### config.mk
export PLATFORM = asap7
export DESIGN_NAME = fabm_cpa_arbiter
export DESIGN_NICKNAME = d
export VERILOG_FILES = /design/src/rtl/fabm_cpa_pkg.sv /design/src/rtl/fabm_cpa_core.sv /design/src/rtl/fabm_cpa_arbiter.sv
export SDC_FILE = /design/constraint.sdc
export NUM_CORES = 1
export LEC_CHECK = 0
export ABC_CLOCK_PERIOD_IN_PS = 530
export BUFFER_PORTS_ARGS = -buffer_cell BUFx2_ASAP7_75t_R
export CORE_MARGIN = 2
export CORE_UTILIZATION = 41
export CORNER = TC
export DETAILED_ROUTE_END_ITERATION = 6
export GPL_TIMING_DRIVEN = 0
export PLACE_DENSITY = 0.62
export SYNTH_ARGS = -nofsm -noshare
export SYNTH_HDL_FRONTEND = slang
export SYNTH_HIERARCHICAL = 1
export SYNTH_MINIMUM_KEEP_SIZE = 0
export SYNTH_SLANG_ARGS = --single-unit
export TNS_END_PERCENT = 1
### constraint.sdc
# times in ps, capacitances in fF
create_clock -name clk -period 530 [get_ports clk]
set_input_delay 106 -clock clk [delete_from_list [all_inputs] [get_ports clk]]
set_output_delay 106 -clock clk [all_outputs]
set_load 10 [all_outputs]
### src/rtl/fabm_cpa_pkg.sv
// Shared types and sizes for the FABM carry-propagate adder arbiter.
// W: prop/gen width, TAG_W: tag width, SPLIT: low segment width.
package fabm_cpa_pkg;

  localparam int W     = 39;
  localparam int TAG_W = 4;
  localparam int SPLIT = 20;
  localparam int HI_W  = W - SPLIT;

  typedef struct packed {
    logic [W-1:0]     prop;
    logic [W-1:0]     gen;
    logic             cin;
    logic [TAG_W-1:0] tag;
    logic             src;
  } cpa_req_t;

  typedef struct packed {
    logic [W:0]       sum;
    logic [TAG_W-1:0] tag;
    logic             src;
  } cpa_res_t;

  // Low half already summed, high half still in prop/gen form.
  typedef struct packed {
    logic [SPLIT-1:0] lo_sum;
    logic             carry;
    logic [HI_W-1:0]  hi_prop;
    logic [HI_W-1:0]  hi_gen;
    logic [TAG_W-1:0] tag;
    logic             src;
  } cpa_mid_t;

endpackage

### src/rtl/fabm_cpa_core.sv
// Combinational prop/gen ripple chain of width N.
// Ports: prop, gen, cin in; sum, cout out.
module fabm_cpa_core #(
  parameter int N = 8
) (
  input  logic [N-1:0] prop,
  input  logic [N-1:0] gen,
  input  logic         cin,
  output logic [N-1:0] sum,
  output logic         cout
);

  logic [N:0] c;

  always_comb begin
    c    = '0;
    c[0] = cin;
    for (int i = 0; i < N; i++) begin
      c[i+1] = prop[i] ? c[i] : gen[i];
    end
  end

  assign sum  = prop ^ c[N-1:0];
  assign cout = c[N];

endmodule

### src/rtl/fabm_cpa_arbiter.sv
// Round-robin share of one CPA between two compressor trees, pipelined.
// Ports: clk, rst_n, req0_*/req1_* (valid/ready/prop/gen/cin/tag),
// res_valid/res_ready/res_sum/res_src/res_tag. Macro FABM_CPA_SPLIT_EN
// splits the adder over two stages (3-cycle latency).
module fabm_cpa_arbiter
  import fabm_cpa_pkg::*;
(
  input  logic             clk,
  input  logic             rst_n,
  input  logic             req0_valid,
  output logic             req0_ready,
  input  logic [W-1:0]     req0_prop,
  input  logic [W-1:0]     req0_gen,
  input  logic             req0_cin,
  input  logic [TAG_W-1:0] req0_tag,
  input  logic             req1_valid,
  output logic             req1_ready,
  input  logic [W-1:0]     req1_prop,
  input  logic [W-1:0]     req1_gen,
  input  logic             req1_cin,
  input  logic [TAG_W-1:0] req1_tag,
  output logic             res_valid,
  input  logic             res_ready,
  output logic [W:0]       res_sum,
  output logic             res_src,
  output logic [TAG_W-1:0] res_tag
);

  logic     last_grant;
  logic     grant0;
  logic     grant1;
  logic     acc;
  logic     adv_a;
  logic     adv_b;
  logic     a_valid;
  logic     b_valid;
  cpa_req_t req_in;
  cpa_req_t a_q;

  // Contest goes to whoever did not win last time.
  assign grant0 = req0_valid & (~req1_valid | last_grant);
  assign grant1 = req1_valid & (~req0_valid | ~last_grant);

  assign req0_ready = rst_n & grant0 & adv_a;
  assign req1_ready = rst_n & grant1 & adv_a;
  assign acc = (req0_valid & req0_ready)
             | (req1_valid & req1_ready);

  always_comb begin
    req_in.prop = req0_prop;
    req_in.gen  = req0_gen;
    req_in.cin  = req0_cin;
    req_in.tag  = req0_tag;
    req_in.src  = 1'b0;
    if (grant1) begin
      req_in.prop = req1_prop;
      req_in.gen  = req1_gen;
      req_in.cin  = req1_cin;
      req_in.tag  = req1_tag;
      req_in.src  = 1'b1;
    end
  end

  always_ff @(posedge clk or negedge rst_n) begin
    if (!rst_n) begin
      last_grant <= 1'b1;
    end else if (acc) begin
      last_grant <= grant1;
    end
  end

  assign adv_a = ~a_valid | adv_b;

  always_ff @(posedge clk or negedge rst_n) begin
    if (!rst_n) begin
      a_valid <= 1'b0;
      a_q     <= '0;
    end else if (adv_a) begin
      a_valid <= acc;
      if (acc) a_q <= req_in;
    end
  end

`ifdef FABM_CPA_SPLIT_EN

  logic             adv_c;
  logic             c_valid;
  logic [SPLIT-1:0] lo_sum;
  logic             lo_cout;
  logic [HI_W-1:0]  hi_sum;
  logic             hi_cout;
  cpa_mid_t         b_q;
  cpa_res_t         c_q;

  fabm_cpa_core #(.N(SPLIT)) u_core_lo (
    .prop (a_q.prop[SPLIT-1:0]),
    .gen  (a_q.gen[SPLIT-1:0]),
    .cin  (a_q.cin),
    .sum  (lo_sum),
    .cout (lo_cout)
  );

  fabm_cpa_core #(.N(HI_W)) u_core_hi (
    .prop (b_q.hi_prop),
    .gen  (b_q.hi_gen),
    .cin  (b_q.carry),
    .sum  (hi_sum),
    .cout (hi_cout)
  );

  assign adv_c = ~c_valid | res_ready;
  assign adv_b = ~b_valid | adv_c;

  always_ff @(posedge clk or negedge rst_n) begin
    if (!rst_n) begin
      b_valid <= 1'b0;
      b_q     <= '0;
    end else if (adv_b) begin
      b_valid <= a_valid;
      if (a_valid) begin
        b_q.lo_sum  <= lo_sum;
        b_q.carry   <= lo_cout;
        b_q.hi_prop <= a_q.prop[W-1:SPLIT];
        b_q.hi_gen  <= a_q.gen[W-1:SPLIT];
        b_q.tag     <= a_q.tag;
        b_q.src     <= a_q.src;
      end
    end
  end

  always_ff @(posedge clk or negedge rst_n) begin
    if (!rst_n) begin
      c_valid <= 1'b0;
      c_q     <= '0;
    end else if (adv_c) begin
      c_valid <= b_valid;
      if (b_valid) begin
        c_q.sum <= {hi_cout, hi_sum, b_q.lo_sum};
        c_q.tag <= b_q.tag;
        c_q.src <= b_q.src;
      end
    end
  end

  assign res_valid = c_valid;
  assign res_sum   = c_q.sum;
  assign res_src   = c_q.src;
  assign res_tag   = c_q.tag;

`else

  logic [W-1:0] sum;
  logic         cout;
  cpa_res_t     b_q;

  fabm_cpa_core #(.N(W)) u_core (
    .prop (a_q.prop),
    .gen  (a_q.gen),
    .cin  (a_q.cin),
    .sum  (sum),
    .cout (cout)
  );

  assign adv_b = ~b_valid | res_ready;

  always_ff @(posedge clk or negedge rst_n) begin
    if (!rst_n) begin
      b_valid <= 1'b0;
      b_q     <= '0;
    end else if (adv_b) begin
      b_valid <= a_valid;
      if (a_valid) begin
        b_q.sum <= {cout, sum};
        b_q.tag <= a_q.tag;
        b_q.src <= a_q.src;
      end
    end
  end

  assign res_valid = b_valid;
  assign res_sum   = b_q.sum;
  assign res_src   = b_q.src;
  assign res_tag   = b_q.tag;

`endif

endmodule

==> results by group, run 1 <==
Outcome
  • Status: completed

CTS
  • Clock Tree Buf Depth: 2
  • CTS root buf: BUFx4
  • Worst-Skew Late Latency: 85 ps
  • CTS tree: done
  • CTS Buf Count: 17
  • H-tree depth: 4
  • CTS Sinks: approximately 130
  • Clock transition at path regs: roughly 16 ps

Pwr
  • Sw Ratio: 0.421
  • PwrDens: between 10,000 and 15,000 nW/µm²
  • VDD IR max: about 0.005 V
  • Static leakage: slightly below 0.1 µW
  • Sequential power share: 0.306
  • Pint: approximately 880 µW
  • Switching Power: 639 µW
  • Power Total: roughly 1500 µW
  • Combinational group share of total power: 0.491
  • Clock power share: 0.203

Routing
  • WL M4: 255 µm
  • M2 WL: roughly 1100 µm
  • Starting DRT DRC Count: roughly 180
  • DR pass1 iterations: 2
  • DRC violations left: 0
  • Routed length on M3: 1300 µm
  • Final wirelength: about 2800 µm
  • Via count: about 8,400
  • Via/cell ratio: around 6.6
  • Wirelength per Cell: about 2.2 µm
  • Antenna-violating nets left: 0

Placement
  • Dpl ws: approximately 5.1 ps
  • GPL Wtd Cong: roughly 0.54
  • Port bufs: 218
  • DP HPWL: between 2000 and 2500 µm

Timing
  • Period utilization: 0.959
  • Worst Skew: about 6.1 ps
  • Final Max Tran Viols: 0
  • Hold WS: around 31 ps
  • Fmax: approximately 2000 MHz
  • Min cycle time layout: 509 ps
  • Slew HR: 0.733
  • RSZ-0062 raised after global routing: no
  • Fin. Hold Viols: 0
  • Final WS setup: 21.5 ps
  • # setup viols final: 0
  • Worst-Margin Slew: around 85 ps

Floorplanning
  • Die width: about 21 µm
  • Die height: 20.7 µm
  • Initial Util: 0.417
  • # rows: 61
  • Full die area: around 430 µm²
  • Io pins: around 220
  • Core ar.: 273 µm²

Setup path
  • Reg2reg start: a_q[47]$_DFFE_PN0P_
  • Worst Path Max Fanout: 4
  • CP startpoint: a_q[47]$_DFFE_PN0P_
  • CP peak stage delay: ~68 ps
  • CP dominant cell by count: OA21x2
  • Worst Path Required: ~590 ps
  • WP data arrival: between 500 and 600 ps
  • CP max-delay cell: DFFASRHQNx1
  • Crit path kind: reg -> reg
  • Worst setup EP type: flop
  • Crit start category: flop
  • Critical path, cell by cell: INVx2 > AND2x2 > AO22x1 > AOI211x1 > OA21x2 > OA21x2 > OAI21x1 > AO21x1 > AOI21x1 > OA21x2 > OAI21x1 > AO21x2 > AO211x2 > AND2x2 > OA21x2 > XNOR2x1 > AO21x1

Synthesis
  • Ys Warns: 33
  • Yosys top cell area share: 0.439
  • Synth area leader: DFFASRHQNx1
  • Syn avg cell area: about 0.15 µm²
  • Synth Register Bits: ~130
  • Synth Instances: just under 800
  • Largest cells by area after synthesis: DFFASRHQNx1 44%, OAI22x1 11%, AOI22x1 11%
  • Seq/Total Area, Yosys: 0.439
  • Post-synthesis cell type count: 31
  • Post-Syn Area: roughly 110 µm²

GRT
  • Vias in the first global route: just under 8,000
  • First-pass GRT wire length: approximately 4400 µm
  • Largest net degree at the start of global routing: between 40 and 50
  • Overall Global Routing Usage: 0.0803
  • GRT overflow: 0

Cells and area
  • FILL cells: ~1,500
  • Layout cell share with drive strength beyond 1: 0.336
  • Commonest cells after routing, fill and taps aside: 246 x BUFx2, 154 x INVx1, 132 x DFFASRHQNx1, 132 x TIEHIx1, 86 x OAI22x1
  • Ant diodes: 0
  • Final #Nets: between 1,000 and 1,500
  • Commonest non-fill, non-tap cell in the layout: BUFx2
  • Synthesis-to-finish area growth: 28.1%

Min path
  • Worst Hold Class: in -> async

Job
  • Max Cap Viol: 0
## cell families (layout without fill, tap and decap cells)
logic type	Yosys count	in the layout	share of synthesized area
buffers and inverters	203	461	0.102
AOI/OAI and AO/OA	272	272	0.306
xor gates and xnor gates	39	39	0.0552
DFF	132	132	0.439
and+or+nand+nor	124	124	0.0971
other	1	132	0.000384
## per-stage QoR
step | cell area (µm²) | std cells | util | TNS (ps)
after detailed placement | 140 | 1245 | 0.513 | 0
after global placement | 139 | 1242 | 0.509 | -3695
after floorplan | 120 | 902 | - | 0
after CTS | 145 | 1277 | 0.533 | 0
after global routing | 146 | 1282 | 0.535 | 0
final | 146 | 1282 | 0.535 | 0
## worst paths after layout
check	slack, ps	cells past startpoint	to
max	21	17	res_sum[37]$_DFFE_PN0P_
min reg2reg	54	1	res_valid$_DFFE_PN0P_
max reg2reg	21	17	res_sum[37]$_DFFE_PN0P_
min	31	1	a_q[37]$_DFFE_PN0P_
min in group clk	35	2	res_valid$_DFFE_PN0P_
max in group asynchronous	344	4	a_q[5]$_DFFE_PN0P_
## sequential cells by signal, summed over array words and instances, names as in the netlist
name        count
last_grant      1
a_q            84
res_src         1
a_valid         1
res_sum        40
res_valid       1
res_tag         4
## power by group through the flow
| stage | clock (µW) | combinational, µW | sequential (µW) |
|---|---|---|---|
| 2_1_floorplan | 0 | 610 | 463 |
| 3_3_place_gp | 0 | 741 | 471 |
| 3_5_place_dp | 0 | 746 | 471 |
| 4_1_cts | 311 | 748 | 465 |
| 5_1_grt | 321 | 781 | 470 |
| 6_report | 308 | 746 | 465 |
## area by class of cell
class / instances / area, µm² / area share
plain buffers: 46 / 4.71 / 0.0323
clock buffers: 23 / 4.48 / 0.0307
clock inverters: 9 / 0.802 / 0.00549
inverters: 157 / 6.91 / 0.0473
multi-input cells: 435 / 52.3 / 0.358
flip-flops and latches: 132 / 50.0 / 0.343
well taps: 122 / 3.56 / 0.0244
tie cells: 132 / 5.77 / 0.0396
repair buffers: 226 / 17.4 / 0.119
## synthesized netlist by cell type
library cell	instances
OR3x1	6
OA211x2	6
AO211x2	1
XNOR2x2	32
OR2x2	2
TIEHIx1	1
DFFASRHQNx1	132
INVx1	157
AO21x2	1
AND3x1	15
NOR3x1	1
NOR2x1	56
AOI21x1	5
AO22x1	1
BUFx3	10
XOR2x2	5
OA21x2	20
NAND2x1	26
OR2x4	2
AND4x1	1
OAI22x1	86
XNOR2x1	2
BUFx6f	1
AND2x2	14
NAND3x1	1
OAI21x1	9
AOI211x1	2
BUFx12f	6
BUFx2	29
AO21x1	58
AOI22x1	83
## repair_timing
| action | 4_1_cts | 5_1_grt |
|---|---|---|
| hold buffers | 0 | 0 |
| endpoints found under the setup margin | 1 | 4 |
| cloned | 0 | 0 |
| setup buffers | 0 | 5 |
| resized for setup | 1 | 2 |
| pin swaps | 0 | 1 |
## per-layer routing
metal  part of all wire  GRT usage
M7                    0          0
M2                 0.39      0.175
M4                0.090     0.0335
M5                0.065     0.0349
M6                    0          0
M3                 0.46      0.153
## critical path: cells and delay by family, from the launching register on
kind	cells	cell delay, ps
XOR/XNOR	1	21
buffers and inverters	1	20
flip-flops	1	68
AND/OR/NAND/NOR	2	47
AO/OA/AOI/OAI	13	328
Note: power is estimated with default switching activity, not from simulation.
==> inputs of run 2 (changes only) <==
Settings changed: ABC_AREA from default to 1, RECOVER_POWER from default to 25.
==> run 2 against run 1 <==
The run now ends with negative setup slack unresolved. Non-clock buffer count grew 40. Sequential share of layout area shrank 2.4 points. Area after synthesis grew 7.0%. Maximum frequency shrank 40%. Die area grew 5.6%. Critical path depth grew 26. Utilization grew 0.31 points. Setup slack lost 340 ps. Cell area grew 7.6%.
==> results by group, run 2 <==
Cells and area
  • Area of the multi-input gates: 57.8 µm² (was 52.3 µm²)
  • Largest register FFs: 84 (unchanged)
  • Final std cells w/o fill: 1,525 (was 1,282)
  • Storage element area: 50.0 µm² (unchanged)
  • Commonest cells after routing, fill and taps aside: 253 x BUFx2, 235 x INVx1, 211 x NAND2x1 (was 246 x BUFx2, 154 x INVx1, 132 x DFFASRHQNx1, 132 x TIEHIx1, 86 x OAI22x1)
  • Synthesis-to-finish area growth: 28.8% (was 28.1%)
  • Ant diodes: 0 (unchanged)
  • Commonest non-fill, non-tap cell in the layout: BUFx2 (unchanged)
  • Layout cell share with drive strength beyond 1: 0.306 (was 0.336)
  • Largest reg by FF count: a_q (unchanged)
  • Final #Nets: 1,557 (was 1,318)
  • FILL cells: 1,789 (was 1,530)

Synthesis
  • Largest cells by area after synthesis: DFFASRHQNx1 41%, OAI21x1 16%, NAND2x1 15% (was DFFASRHQNx1 44%, OAI22x1 11%, AOI22x1 11%)
  • Post-synthesis cell type count: 17 (was 31)
  • Predominant post-synthesis flop cell: DFFASRHQNx1 (unchanged)
  • Synth Register Bits: 132 (unchanged)
  • Syn avg cell area: 0.126 µm² (was 0.148 µm²)
  • Seq/Total Area, Yosys: 0.410 (was 0.439)
  • Yosys top cell area share: 0.410 (was 0.439)
  • Synth Instances: 970 (was 771)
  • Post-Syn Area: 122 µm² (was 114 µm²)
  • Ys Warns: 33 (unchanged)
  • Asr flop ratio synth: 1.00 (unchanged)
  • Synth area leader: DFFASRHQNx1 (unchanged)
  • Count leader, synth: INVx1 (unchanged)
  • Top cells by count, synth: 238 x INVx1, 211 x NAND2x1, 167 x OAI21x1, 132 x DFFASRHQNx1, 44 x NOR2x1 (was 157 x INVx1, 132 x DFFASRHQNx1, 86 x OAI22x1, 83 x AOI22x1, 58 x AO21x1)

Routing
  • DRC violations left: 0 (unchanged)
  • Via count: 8,796 (was 8,415)
  • Final wirelength: 2920 µm (was 2840 µm)
  • Starting DRT DRC Count: 116 (was 178)
  • Wirelength per Cell: 1.91 µm (was 2.21 µm)
  • DR pass1 iterations: 4 (was 2)
  • Via/cell ratio: 5.77 (was 6.56)
  • Antenna-violating nets left: 0 (unchanged)

CTS
  • CTS Sinks: 132 (unchanged)
  • Worst-Skew Late Latency: 84 ps (was 85 ps)
  • Clock transition at path regs: 18 ps (was 16 ps)
  • H-tree depth: 4 (unchanged)
  • CTS root buf: BUFx4 (unchanged)
  • Clock Tree Buf Depth: 2 (unchanged)
  • CTS Buf Count: 17 (unchanged)
  • CTS Hold Bufs: 0 (unchanged)
  • CTS tree: done (unchanged)

Placement
  • Placed insts: 1,448 (was 1,245)
  • Dpl ws: -373 ps (was 5.09 ps)
  • Port bufs: 218 (unchanged)
  • GPL Wtd Cong: 0.522 (was 0.536)
  • DP HPWL: 2300 µm (was 2250 µm)

Floorplanning
  • Core ar.: 292 µm² (was 273 µm²)
  • Initial Util: 0.417 (about the same)
  • Full die area: 451 µm² (was 427 µm²)
  • Die height: 21.2 µm (was 20.7 µm)
  • # rows: 63 (was 61)
  • Die width: 21.2 µm (was 20.7 µm)
  • Io pins: 219 (unchanged)

Timing
  • Final Max Tran Viols: 0 (unchanged)
  • RSZ-0062 raised after global routing: yes (was no)
  • Min cycle time layout: 845 ps (was 509 ps)
  • Final WS setup: -315 ps (was 21.5 ps)
  • Fin. Hold Viols: 0 (unchanged)
  • Worst Skew: 6.40 ps (was 6.15 ps)
  • Setup TNS: -5097 ps (was 0 ps)
  • # setup viols final: 102 (was 0)
  • Worst-Margin Slew: 214 ps (was 85.4 ps)
  • Period utilization: 1.59 (was 0.959)
  • Fmax: 1180 MHz (was 1970 MHz)
  • Slew HR: 0.331 (was 0.733)

Job
  • Max Cap Viol: 0 (unchanged)

Pwr
  • PwrDens: 9850 nW/µm² (was 10,400 nW/µm²)
  • Switching Power: 671 µW (was 639 µW)
  • Clock power share: 0.191 (was 0.203)
  • VDD IR max: 0.00260 V (was 0.00495 V)
  • Combinational group share of total power: 0.522 (was 0.491)
  • Pint: 876 µW (was 880 µW)
  • Static leakage: 0.102 µW (was 0.0963 µW)
  • Sw Ratio: 0.434 (was 0.421)
  • Sequential power share: 0.288 (was 0.306)

Outcome
  • Status: finished with violations (was completed)
  • Failing checks: negative setup slack

GRT
  • First-pass GRT wire length: 4500 µm (was 4380 µm)
  • Vias in the first global route: 8,193 (was 7,934)
  • Largest net degree at the start of global routing: 45 (was 42)
  • Overall Global Routing Usage: 0.0788 (was 0.0803)
  • GRT overflow: 0 (unchanged)

Setup path
  • Worst Path Max Fanout: 3 (was 4)
  • Worst setup EP type: flop (unchanged)
  • CP dominant cell by count: AOI21x1 (was OA21x2)
  • WP data arrival: 912 ps (was 572 ps)
  • Worst Path Required: 597 ps (was 593 ps)
  • CP max-delay cell: DFFASRHQNx1 (unchanged)
  • CP peak stage delay: 60 ps (was 68 ps)
  • Worst reg2reg path depth: 43 (was 17)
  • Crit start category: flop (unchanged)
  • Crit path kind: reg -> reg (unchanged)

Min path
  • Worst Hold Class: in -> async (unchanged)
-- run 2: metal layers --
metal  track usage  wire (µm)  vias to the layer above
M7               0          0                        -
M3           0.161       1420                      384
M6               0          0                        0
M1               -          -                     3592
M4          0.0287        230                      148
M2           0.163       1090                     4670
M5          0.0319        174                        2
-- run 2: critical path: cells and delay by family (launching register included) --
kind,cells,cell delay [ps]
AOI/OAI and AO/OA,38,686
buffers and inverters,2,25
and+or+nand+nor,2,25
DFF,1,60
xor gates and xnor gates,1,25
-- run 2: layout make-up --
class	instances	area share
Tie cell	132	0.0368
Buffer	46	0.0227
Clock buffer	20	0.0243
Inverter	239	0.0669
Clock inverter	12	0.0100
Sequential cell	132	0.319
Tap cell	126	0.0234
Multi-Input combinational cell	552	0.368
Timing Repair Buffer	266	0.129
-- run 2: power groups by stage --
stage          logic [µW]  clock network, µW  registers (µW)
6_report              807                295             445
3_3_place_gp          755                  0             452
3_5_place_dp          761                  0             451
2_1_floorplan         624                  0             447
4_1_cts               804                300             446
5_1_grt               846                308             450
-- run 2: final timing paths --
| path | startpoint | endpoint | slack (ps) |
|---|---|---|---|
| worst max-delay path | a_q[45]$_DFFE_PN0P_ | res_sum[38]$_DFFE_PN0P_ | -315 |
| worst min-delay path | rst_n | a_q[17]$_DFFE_PN0P_ | 32 |
| worst max register to register | a_q[45]$_DFFE_PN0P_ | res_sum[38]$_DFFE_PN0P_ | -315 |
| worst min register to register | res_src$_DFFE_PN0P_ | res_src$_DFFE_PN0P_ | 70 |
| max in group asynchronous | rst_n | last_grant$_DFFE_PN1P_ | 172 |
| min in group clk | req0_gen[13] | a_q[19]$_DFFE_PN0P_ | 43 |
-- run 2: what timing repair did --
item | 4_1_cts | 5_1_grt
resized for setup | 1 | 1
gates cloned | 0 | 0
pin swaps | 10 | 6
setup buffers | 34 | 11
endpoints found under the setup margin | 21 | 22
-- run 2: cell families after synthesis --
| family | Yosys count | synth area share |
|---|---|---|
| flip-flops | 132 | 0.410 |
| buffers and inverters | 285 | 0.115 |
| AO/OA/AOI/OAI | 257 | 0.239 |
| AND/OR/NAND/NOR | 256 | 0.184 |
| XOR/XNOR | 39 | 0.0514 |
| other | 1 | 0.000359 |
-- run 2: per-stage QoR --
step                power (µW)  utilization  hold WS, ps  cell area, µm²
CTS                       1550        0.536         26.3             157
finish                    1550        0.538         32.5             157
floorplan                 1070            -         69.0             128
detailed placement        1210        0.508         70.0             148
global route              1610        0.538         30.9             157
global placement          1210        0.504         70.1             147
==> inputs of run 3 (changes only) <==
Settings changed: ABC_AREA 1 to 0.
==> run 3 against run 2 <==
The run now ends clean. Sequential share of layout area up 2.4 points. Routed wire length down 2.7%. Cell area down 7.1%.
==> results by group, run 3 (synthesized netlist as in run 1, its figures left out) <==
Outcome
  • Status: completed (was finished with violations)

Floorplanning
  • Io pins: 219 (unchanged)
  • Die height: 20.7 µm (was 21.2 µm)
  • Die width: 20.7 µm (was 21.2 µm)
  • Full die area: 427 µm² (was 451 µm²)
  • Initial Util: 0.417 (about the same)
  • # rows: 61 (was 63)
  • Core ar.: 273 µm² (was 292 µm²)

CTS
  • Clock Tree Buf Depth: 2 (unchanged)
  • CTS Buf Count: 17 (unchanged)
  • H-tree depth: 4 (unchanged)
  • CTS Sinks: 132 (unchanged)
  • CTS tree: done (unchanged)
  • Clock transition at path regs: 16 ps (was 18 ps)
  • CTS root buf: BUFx4 (unchanged)
  • Worst-Skew Late Latency: 85 ps (was 84 ps)

Timing
  • Min cycle time layout: 509 ps (was 845 ps)
  • Final WS setup: 21.5 ps (was -315 ps)
  • Fmax: 1970 MHz (was 1180 MHz)
  • Worst-Margin Slew: 142 ps (was 214 ps)
  • Final Max Tran Viols: 0 (unchanged)
  • RSZ-0062 raised after global routing: no (was yes)
  • Period utilization: 0.959 (was 1.59)
  • # setup viols final: 0 (was 102)
  • Fin. Hold Viols: 0 (unchanged)
  • Slew HR: 0.556 (was 0.331)
  • Worst Skew: 6.15 ps (was 6.40 ps)
  • Setup TNS: 0 ps (was -5097 ps)

Setup path
  • Worst Path Buf+Inv: 1 (was 2)
  • Worst setup EP type: flop (unchanged)
  • Worst reg2reg path depth: 17 (was 43)
  • CP peak stage delay: 68 ps (was 60 ps)
  • Crit start category: flop (unchanged)
  • R2R setup slack: 21 ps (was -315 ps)
  • CP max-delay cell: DFFASRHQNx1 (unchanged)
  • Critical path, cell by cell: INVx2 > AND2x2 > AO22x1 > AOI211x1 > OA21x2 > OA21x2 > OAI21x1 > AO21x1 > AOI21x1 > OA21x2 > OAI21x1 > AO21x2 > AO211x2 > AND2x2 > OA21x2 > XNOR2x1 > AO21x1
  • Crit path kind: reg -> reg (unchanged)
  • Worst Path Required: 593 ps (was 597 ps)
  • CP dominant cell by count: OA21x2 (was AOI21x1)
  • Cell depth of the worst setup path: 17 (was 43)
  • CP delay by family, top: compound AO/OA/AOI/OAI gates (unchanged)
  • WP data arrival: 572 ps (was 912 ps)
  • Worst Path Max Fanout: 4 (was 3)

Cells and area
  • Largest register FFs: 84 (unchanged)
  • Layout cell share with drive strength beyond 1: 0.336 (was 0.306)
  • Final #Nets: 1,318 (was 1,557)
  • Synthesis-to-finish area growth: 28.1% (was 28.8%)
  • Commonest non-fill, non-tap cell in the layout: BUFx2 (unchanged)
  • Ant diodes: 0 (unchanged)
  • Commonest cells after routing, fill and taps aside: 247 x BUFx2, 154 x INVx1, 132 x DFFASRHQNx1, 132 x TIEHIx1, 86 x OAI22x1 (was 253 x BUFx2, 235 x INVx1, 211 x NAND2x1)
  • Final std cells w/o fill: 1,282 (was 1,525)
  • Post-route cell area: 146 µm² (was 157 µm²)
  • Largest reg by FF count: a_q (unchanged)

Pwr
  • PwrDens: 10,400 nW/µm² (was 9850 nW/µm²)
  • Static leakage: 0.0963 µW (was 0.102 µW)
  • Power Total: 1520 µW (was 1550 µW)
  • VDD IR max: 0.00495 V (was 0.00260 V)

Routing
  • Final wirelength: 2840 µm (was 2920 µm)
  • WL M4: 255 µm (was 230 µm)
  • Routed length on M3: 1300 µm (was 1420 µm)
  • Wirelength per Cell: 2.21 µm (was 1.91 µm)
  • Via/cell ratio: 6.56 (was 5.77)
  • DRC violations left: 0 (unchanged)
  • Starting DRT DRC Count: 178 (was 116)
  • Antenna-violating nets left: 0 (unchanged)
  • M2 WL: 1100 µm (was 1090 µm)
  • DR pass1 iterations: 2 (was 4)
  • Via count: 8,415 (was 8,796)

Min path
  • Hold depth: 2
  • Worst Hold Class: in -> reg (was in -> async)

GRT
  • GRT overflow: 0 (unchanged)
  • First-pass GRT wire length: 4380 µm (was 4500 µm)
  • Largest net degree at the start of global routing: 42 (was 45)
  • Vias in the first global route: 7,934 (was 8,193)
  • Overall Global Routing Usage: 0.0803 (was 0.0788)

Placement
  • Dpl ws: 5.09 ps (was -373 ps)
  • Port bufs: 218 (unchanged)
  • GPL Wtd Cong: 0.536 (was 0.522)
  • Cell Area, Placed: 140 µm² (was 148 µm²)
  • Placed insts: 1,245 (was 1,448)
  • DP HPWL: 2250 µm (was 2300 µm)

Job
  • Max Cap Viol: 0 (unchanged)
-- run 3: changes by cell type in the layout (fill, tap and decap cells not counted), moves of 12 or more --
cell,delta
AOI22x1,+83
XOR2x2,-15
AO21x1,+49
NOR2x1,+12
OA21x2,-20
OAI22x1,+86
AND2x2,+13
NAND2x1,-185
AND3x1,+15
OAI21x1,-158
AOI21x1,-35
XNOR2x2,+14
INVx1,-81
BUFx3,-44
-- run 3: layout make-up --
cell class / instances / area [µm²]
clock inverter: 9 / 0.802
timing repair buffer: 226 / 17.4
tie: 132 / 5.77
fill: 1531 / 127
sequential: 132 / 50.0
multi-input combinational: 435 / 52.3
buffer: 46 / 4.71
inverter: 157 / 6.91
tap: 122 / 3.56
clock buffer: 23 / 4.48
-- run 3: power breakdown --
part	leakage, µW	internal (µW)	switching, µW
Clock	0.00755	181	127
Combinational	0.0644	300	446
Sequential	0.0243	399	65.8
-- run 3: through the flow --
| step | hold slack [ps] | utilization |
|---|---|---|
| 5_1_grt | 28.9 | 0.534 |
| 4_1_cts | 30.3 | 0.533 |
| 3_5_place_dp | 56.8 | 0.513 |
| 3_3_place_gp | 56.4 | 0.509 |
| 6_report | 34.6 | 0.534 |
| 2_1_floorplan | 55.0 | - |
-- run 3: worst reg2reg max path, stage delays in order, from the launching register on --
cell and delay [ps]:
DFFASRHQNx1 68, INVx2 20, AND2x2 24, AO22x1 24, AOI211x1 15, OA21x2 35
OA21x2 34, OAI21x1 24, AO21x1 29, AOI21x1 19, OA21x2 32, OAI21x1 19
AO21x2 27, AO211x2 32, AND2x2 23, OA21x2 23, XNOR2x1 21, AO21x1 19
-- run 3: layer usage --
metal,global-route usage,part of all wire
M2,0.175,0.39
M3,0.153,0.46
M4,0.0335,0.090
M5,0.0349,0.065
M6,0,0
M7,0,0
-- run 3: final timing paths --
| kind | start | to |
|---|---|---|
| setup / recovery | a_q[47]$_DFFE_PN0P_ | res_sum[37]$_DFFE_PN0P_ |
| hold / removal | res_ready | res_valid$_DFFE_PN0P_ |
| hold reg to reg | a_valid$_DFFE_PN0P_ | res_valid$_DFFE_PN0P_ |
| setup reg to reg | a_q[47]$_DFFE_PN0P_ | res_sum[37]$_DFFE_PN0P_ |
| min in group asynchronous | rst_n | a_q[37]$_DFFE_PN0P_ |
| max in group asynchronous | rst_n | a_q[5]$_DFFE_PN0P_ |
-- run 3: what timing repair did --
item                                    CTS  global route
gates resized for setup                   1             2
pin swaps                                 0             1
hold buffers                              0             0
setup buffers                             0             5
endpoints found under the setup margin    1             4
